--- src/rtl/dmem_arbiter.sv ---
// dmem_arbiter: round-robin, burst-bounded arbiter that shares one single-port
// data memory between a CPU load/store path (m0) and a debug/loader port (m1).
// Grants are combinational; read data, read-valid and range errors are
// registered and returned one cycle after the grant.
module dmem_arbiter #(
  parameter int Data_Width   = 32,
  parameter int Memory_Depth = 100,
  parameter int Max_Burst    = 4
) (
  input  logic                  clk,
  input  logic                  reset,
  input  logic                  m0_req,
  input  logic                  m0_we,
  input  logic [Data_Width-1:0] m0_addr,
  input  logic [Data_Width-1:0] m0_wdata,
  output logic                  m0_gnt,
  output logic                  m0_rvalid,
  output logic [Data_Width-1:0] m0_rdata,
  output logic                  m0_err,
  input  logic                  m1_req,
  input  logic                  m1_we,
  input  logic [Data_Width-1:0] m1_addr,
  input  logic [Data_Width-1:0] m1_wdata,
  output logic                  m1_gnt,
  output logic                  m1_rvalid,
  output logic [Data_Width-1:0] m1_rdata,
  output logic                  m1_err,
  output logic [Data_Width-1:0] mem_addr,
  output logic [Data_Width-1:0] mem_wdata,
  output logic                  mem_we,
  input  logic [Data_Width-1:0] mem_rdata
);

  localparam int                  CW    = $clog2(Max_Burst + 1);
  localparam logic [CW-1:0]       MAXC  = CW'(Max_Burst);
  localparam logic [Data_Width-1:0] DEPTH = Data_Width'(Memory_Depth);

  // owner: 0 = m0, 1 = m1. Reset to 1 so the first tie goes to m0.
  logic          owner;
  logic          active;
  logic [CW-1:0] cnt;

  logic                  g0, g1, any_gnt;
  logic                  sel_we;
  logic [Data_Width-1:0] sel_addr, sel_wdata;
  logic                  in_range;

  // Grant selection; everything is held off while reset is asserted.
  always_comb begin
    g0 = 1'b0;
    g1 = 1'b0;
    if (reset) begin
      if (m0_req && m1_req) begin
        if (active && (cnt < MAXC)) begin
          g0 = ~owner;
          g1 = owner;
        end else begin
          g0 = owner;
          g1 = ~owner;
        end
      end else begin
        g0 = m0_req;
        g1 = m1_req;
      end
    end
  end

  assign any_gnt = g0 | g1;
  assign m0_gnt  = g0;
  assign m1_gnt  = g1;

  // Memory port mux: granted requester's fields, zero when idle.
  always_comb begin
    sel_we    = 1'b0;
    sel_addr  = '0;
    sel_wdata = '0;
    if (g1) begin
      sel_we    = m1_we;
      sel_addr  = m1_addr;
      sel_wdata = m1_wdata;
    end else if (g0) begin
      sel_we    = m0_we;
      sel_addr  = m0_addr;
      sel_wdata = m0_wdata;
    end
  end

  // Full-width unsigned compare so huge addresses never alias into range.
  assign in_range  = sel_addr < DEPTH;
  assign mem_addr  = sel_addr;
  assign mem_wdata = sel_wdata;
  assign mem_we    = any_gnt & sel_we & in_range;

  // Burst tracking: cnt saturates at Max_Burst while the owner keeps the port.
  always_ff @(posedge clk or negedge reset) begin
    if (!reset) begin
      owner  <= 1'b1;
      active <= 1'b0;
      cnt    <= '0;
    end else if (any_gnt) begin
      if ((g1 == owner) && active) begin
        if (cnt != MAXC) cnt <= cnt + CW'(1);
      end else begin
        cnt <= CW'(1);
      end
      owner  <= g1;
      active <= 1'b1;
    end else begin
      active <= 1'b0;
      cnt    <= '0;
    end
  end

  // Registered responses; rdata holds until that requester's next read.
  always_ff @(posedge clk or negedge reset) begin
    if (!reset) begin
      m0_rvalid <= 1'b0;
      m0_err    <= 1'b0;
      m0_rdata  <= '0;
      m1_rvalid <= 1'b0;
      m1_err    <= 1'b0;
      m1_rdata  <= '0;
    end else begin
      m0_rvalid <= g0 & ~sel_we;
      m0_err    <= g0 & ~in_range;
      m1_rvalid <= g1 & ~sel_we;
      m1_err    <= g1 & ~in_range;
      if (g0 && !sel_we) m0_rdata <= in_range ? mem_rdata : '0;
      if (g1 && !sel_we) m1_rdata <= in_range ? mem_rdata : '0;
    end
  end

endmodule
--- config.mk ---
export PLATFORM = ihp-sg13g2
export DESIGN_NAME = dmem_arbiter
export DESIGN_NICKNAME = d
export VERILOG_FILES = /design/src/rtl/dmem_arbiter.sv
export SDC_FILE = /design/constraint.sdc
export NUM_CORES = 1
export LEC_CHECK = 0
export BUFFER_PORTS_ARGS = -buffer_cell sg13g2_buf_4
export CORE_MARGIN = 20
export CORE_UTILIZATION = 36
export CTS_CLUSTER_SIZE = 6
export DETAILED_ROUTE_END_ITERATION = 10
export PLACE_DENSITY = 0.76
export SETUP_SLACK_MARGIN = 0.02
export SYNTH_ARGS = -nofsm -noshare
export SYNTH_HDL_FRONTEND = slang
export SYNTH_SLANG_ARGS = --single-unit
--- constraint.sdc ---
create_clock -name clk -period 2.1 [get_ports clk]
set_input_delay 0.105 -clock clk [delete_from_list [all_inputs] [get_ports clk]]
set_output_delay 0.105 -clock clk [all_outputs]
set_load 0.01 [all_outputs]
# After elaboration in Yosys (flattened, before gate mapping)

Cells that the tools add are included.

Bits in registers: 73
Input bits: 166
Word-level logic and storage cells: 48

Add/sub/neg operators: 1
$lt $le $gt $ge: 2
Equality and inequality tests: 3
Mux-type cells: 17
Bitwise operators: 10
Reduce and logical (&&, ||, !) cells: 6

Operators with widths:

| operator            | count |
|---|---|
| $mux 32             | 5 |
| $lt 32x7->1 const B | 1 |
| $mux 1              | 9 |
| $mux 3              | 3 |
| $and 1x1->1         | 6 |
| $logic_and 1x1->1   | 5 |
| $add 3x1->3 const B | 1 |
| $lt 3x3->1 const B  | 1 |
| $ne 3x2->1 const B  | 1 |
| $ne 3x3->1 const B  | 1 |
| $not 1->1           | 3 |
| $eq 1x1->1          | 1 |
| $logic_not 1->1     | 1 |
| $or 1x1->1          | 1 |

# Depth between registers and ports, before layout

Depth in word-level cells: 10
Mapped depth: 9
Mapped depth without buffers: 6

# Worst setup path after synthesis

Ideal clock, no wire load.

Path type: reg-to-output
Start point: register active
End point: output port mem_we
Arrival time: 1.103 ns
Data required time: 1.995 ns
Setup slack: 0.892 ns
Stages on the path, launching flop included: 8
Buffers on the path: 2
Path through: dfrbpq_1 > nor2b_2 > mux2_1 > buf_8 > a22oi_1 > nor4_2 > buf_8 > nor4_1

Cells in the longest elaborated chain, start to end: 8
Elaborated cells between the ends (all ways): 15
Classes of those cells: order compare (1); mux (10); bitwise (3); reduce/logical (1)

Ends and longest elaborated chain:

| element                                    | RTL line | source |
|---|---|---|
| from (decl)                                | 40       | `logic active;` |
| from (signal assigned)                     | 98       | `active <= 1'b0;` |
| from (signal assigned)                     | 107      | `active <= 1'b1;` |
| from (signal assigned)                     | 109      | `active <= 1'b0;` |
| $logic_and 1x1->1 *                        | 54       | `if (active && (cnt < MAXC)) begin` |
| $mux 1                                     | 54       |  |
| $mux 1                                     | 53       | `if (m0_req && m1_req) begin` |
| $mux 1                                     | 52       | `if (reset) begin` |
| $mux 32 or $mux 1 (tied branches)          | 81       | `end else if (g0) begin` |
| $mux 32 or $mux 1 (tied branches)          | 77       | `if (g1) begin` |
| $lt 32x7->1 or $and 1x1->1 (tied branches) | 89, 92   |  |
| $and 1x1->1 *                              | 92       | `assign mem_we = any_gnt & sel_we & in_range;` |
| to (decl)                                  | 30       | `output logic mem_we,` |

Every way passes the cells marked *; elsewhere a longest branch is shown, timed or not.

# Worst setup path in the final report

Start point: register active
End point: output port mem_wdata[0]

Cells in the longest elaborated chain, start to end: 6
Elaborated cells between the ends (all ways): 9
Classes of those cells: mux (8); reduce/logical (1)

Ends and longest elaborated chain:

| element             | RTL line | source |
|---|---|---|
| $logic_and 1x1->1 * | 54       |  |
| $mux 1              | 54       |  |
| $mux 1              | 53       |  |
| $mux 1              | 52       |  |
| $mux 32             | 81       |  |
| $mux 32 *           | 77       |  |
| to (decl)           | 29       | `output logic [Data_Width-1:0] mem_wdata,` |

Marked as above.

==> impl_metrics.csv <==
group,metric,value,unit
outcome,status,"finished with violations",
outcome,failed_checks,"fanout limit",
sta,finalHoldViolCount,0,
routing,drt-vias-per-instance,5.65,
placed_design,place.gp.congestion,0.714,
die,well_tap_count,0,
yosys,synth_warnings,1,
die,start_util,37.1,%
yosys,avgSynthCellArea,14.9,sq um
clock_network,cts_resized,0,
final_layout,fin_nets,1075,
clock_network,cts_setup_buffers,0,
setup_path,startpoint_type,"flop",
sta,slew-limit-headroom,86.6,%
routing,wl_per_cell,31.8,um
die,rows,39,
global_routing,use_metal4,0.295,%
die,fp.dieH,192,um
clock_network,cts-root-buf,"buf_8",
clock_network,path_clk_slew,30,ps
global_routing,gr-max-usage-layer,"Metal2",
routing,drcViolationCount,0,
setup_path,crit_path_top_delay_cell,"buf_1",
global_routing,gr-usage-all-layers,10.6,%
setup_path,crit_type,"flop to output pin",
routing,dr_wl_metal4,772,um
clock_network,clkSinkCount,73,
sta,fin_ws,252,ps
global_routing,antenna_found_initial,0,
clock_network,hold_buffers,0,
placed_design,io_buffers,300,
sta,tightest_slew,335,ps
clock_network,clkLatencyLatePin,290,ps
routing,num_vias,5166,
clock_network,cts_max_level,4,
setup_path,worstPathRequired,2000,ps
die,io_pins,301,
pwr,peakVddDrop,5.79,mV
global_routing,grt_pass1_vias,5599,
routing,ant_nets,0,
routing,drtIter0Drc,364,
final_layout,drive_above_1_share,35.7,%
yosys,syn_nets,721,
yosys,syn_inst,555,
global_routing,grt_overflow,0,
setup_path,arrival,1740,ps
sta,period_share,88.0,%
clock_network,cts_tree,"done",
yosys,yosysSeqAreaShare,43.3,%
die,core,0.0223,sq mm
sta,drv_slew,0,
global_routing,grt_pass1_wl,42.6,mm
sta,drv_fanout,1,
final_layout,num_antenna_cells,0,
routing,totalWireLength,29.1,mm
die,die_w,192,um
placed_design,preCtsSetupSlack,530,ps
clock_network,cts_buffer_depth,2,
pwr,p_leak,684,nW
sta,setup_violations,0,
global_routing,metal3_usage,19.6,%
flow_run,cap_violations,0,
clock_network,cts_buffers,17,
yosys,ys_seq_elements,73,
yosys,synthDistinctLibCells,30,
setup_path,crit_fanout,8,
global_routing,grt_max_degree,17,
pwr,power_density,379,mW/mm^2
placed_design,dpl.hpwl,25.0,mm
sta,clock-skew-final,4.32,ps
final_layout,syn2layout_area_growth,61.7,%
worst_hold_path,hold_class,"input port to flop",
sta,fmaxAchievable,541,MHz
global_routing,grtUsagemetal2,23.1,%
setup_path,slowest_delay,210,ps
sta,setup_tns,0,ps
routing,wl_metal2,12.8,mm
routing,wl_metal3,15.5,mm
die,fp.dieArea,0.0367,sq mm
routing,drt_first_pass_iters,4,
final_layout,num-fill-cells,1162,
setup_path,path_cells,"nor2b_2 > mux2_2 > nand2_1 > inv_1 > buf_1 > buf_1 > a22oi_1 > inv_1 > buf_4",
sta,rsz0062_at_grt,"no",
sta,min_period,1850,ps
setup_path,cp-end-kind,"output pin",
yosys,netlist_area,0.00827,sq mm
## layout by cell type, fill, tap and decap left out, drive strengths merged
cell type	instances
and3	2
and2	5
or4	65
or3	1
nor3	4
a22oi	66
mux2	2
xor2	1
buf	406
nor2b	1
nor2	5
inv	113
dfrbpq	73
nor4	14
nand2	69
and4	2
nand3	2
nand3b	1
o21ai	66
a21oi	6
a21o	2
xnor2	3
a221oi	3
nand2b	2
## registers in the layout, indices dropped and copies added (netlist names)
name / count
m1_rdata: 32
m1_rvalid: 1
m0_rdata: 32
active: 1
m0_err: 1
owner: 1
m1_err: 1
m0_rvalid: 1
cnt: 3
## final cells by class
type,instances,area [sq um],area share [%]
clock buffers,17,749,5.61
multi-input cells,322,3390,25.4
flip-flops and latches,73,3580,26.8
repair buffers,389,5040,37.7
clock inverters,7,38.1,0.285
inverters,106,577,4.32
## cell families after synthesis
logic type,Yosys count,synth area share [%]
AO/OA/AOI/OAI,143,17.4
XOR/XNOR,4,0.703
buffers and inverters,160,15.7
flip-flops,73,43.3
multiplexers,2,0.461
AND/OR/NAND/NOR,173,22.4
## cell usage after synthesis
master	n	area (sq um)
a22oi_1	66	716
a21o_1	2	25.4
nor2_1	5	36.3
buf_8	2	47.2
buf_2	23	209
nand3b_1	1	12.7
a221oi_1	3	43.5
nor4_1	13	142
nor4_2	1	21.8
dfrbpq_1	73	3580
nor2b_2	1	12.7
and3_1	2	25.4
buf_1	15	109
and4_1	2	29.0
nor3_1	4	36.3
a21oi_1	6	54.4
or4_1	65	943
mux2_2	1	20.0
or3_1	1	12.7
xnor2_1	3	43.5
and2_1	5	45.4
xor2_1	1	14.5
inv_1	106	577
mux2_1	1	18.1
o21ai_1	66	599
buf_4	9	131
nand3_1	2	18.1
nand2_1	69	501
buf_16	5	227
nand2b_1	2	18.1
## per-layer routing
layer	vias to the layer above	part of all wire [%]
Metal5	-	0
Metal4	0	2.7
Metal3	116	53
Metal2	2350	44
Metal1	2700	-
## critical path: cells and delay by family (launching register included)
family / cells / cell delay (ps)
AOI/OAI and AO/OA: 1 / 130
buffers and inverters: 5 / 700
DFF: 1 / 180
muxes: 1 / 170
and+or+nand+nor: 2 / 270
## power by group
group,internal [mW],total (mW),switching [mW]
combinational,0.608,1.09,0.487
clock,1.15,1.64,0.490
sequential,2.23,2.34,0.104
total,3.99,5.07,1.08
## worst paths after layout
path | from | to | slack (ps) | cells past startpoint
worst max-delay path | active$_DFF_PN0_ | mem_wdata[0] | 250 | 9
worst min-delay path | m0_req | m1_err$_DFF_PN0_ | 30 | 2
worst max register to register | active$_DFF_PN0_ | m1_rdata[12]$_DFFE_PN0P_ | 540 | 7
worst min register to register | m1_rdata[8]$_DFFE_PN0P_ | m1_rdata[8]$_DFFE_PN0P_ | 280 | 2
max in group asynchronous | reset | m0_rdata[29]$_DFFE_PN0P_ | 1180 | 5
min in group asynchronous | reset | owner$_DFFE_PN1P_ | 40 | 1
## per-stage QoR
step | hold slack, ps | cells | area, sq um | total power [mW] | utilization (%)
floorplan | 188 | 555 | 8270 | 2.70 | -
global placement | 277 | 890 | 12600 | 3.44 | 56.4
detailed placement | 278 | 890 | 12600 | 3.45 | 56.4
CTS | 26.3 | 914 | 13400 | 5.11 | 60.0
global route | 22.9 | 914 | 13400 | 5.26 | 60.0
finish | 26.5 | 914 | 13400 | 5.07 | 60.0
No activity file was read; power rests on OpenSTA's default activity.
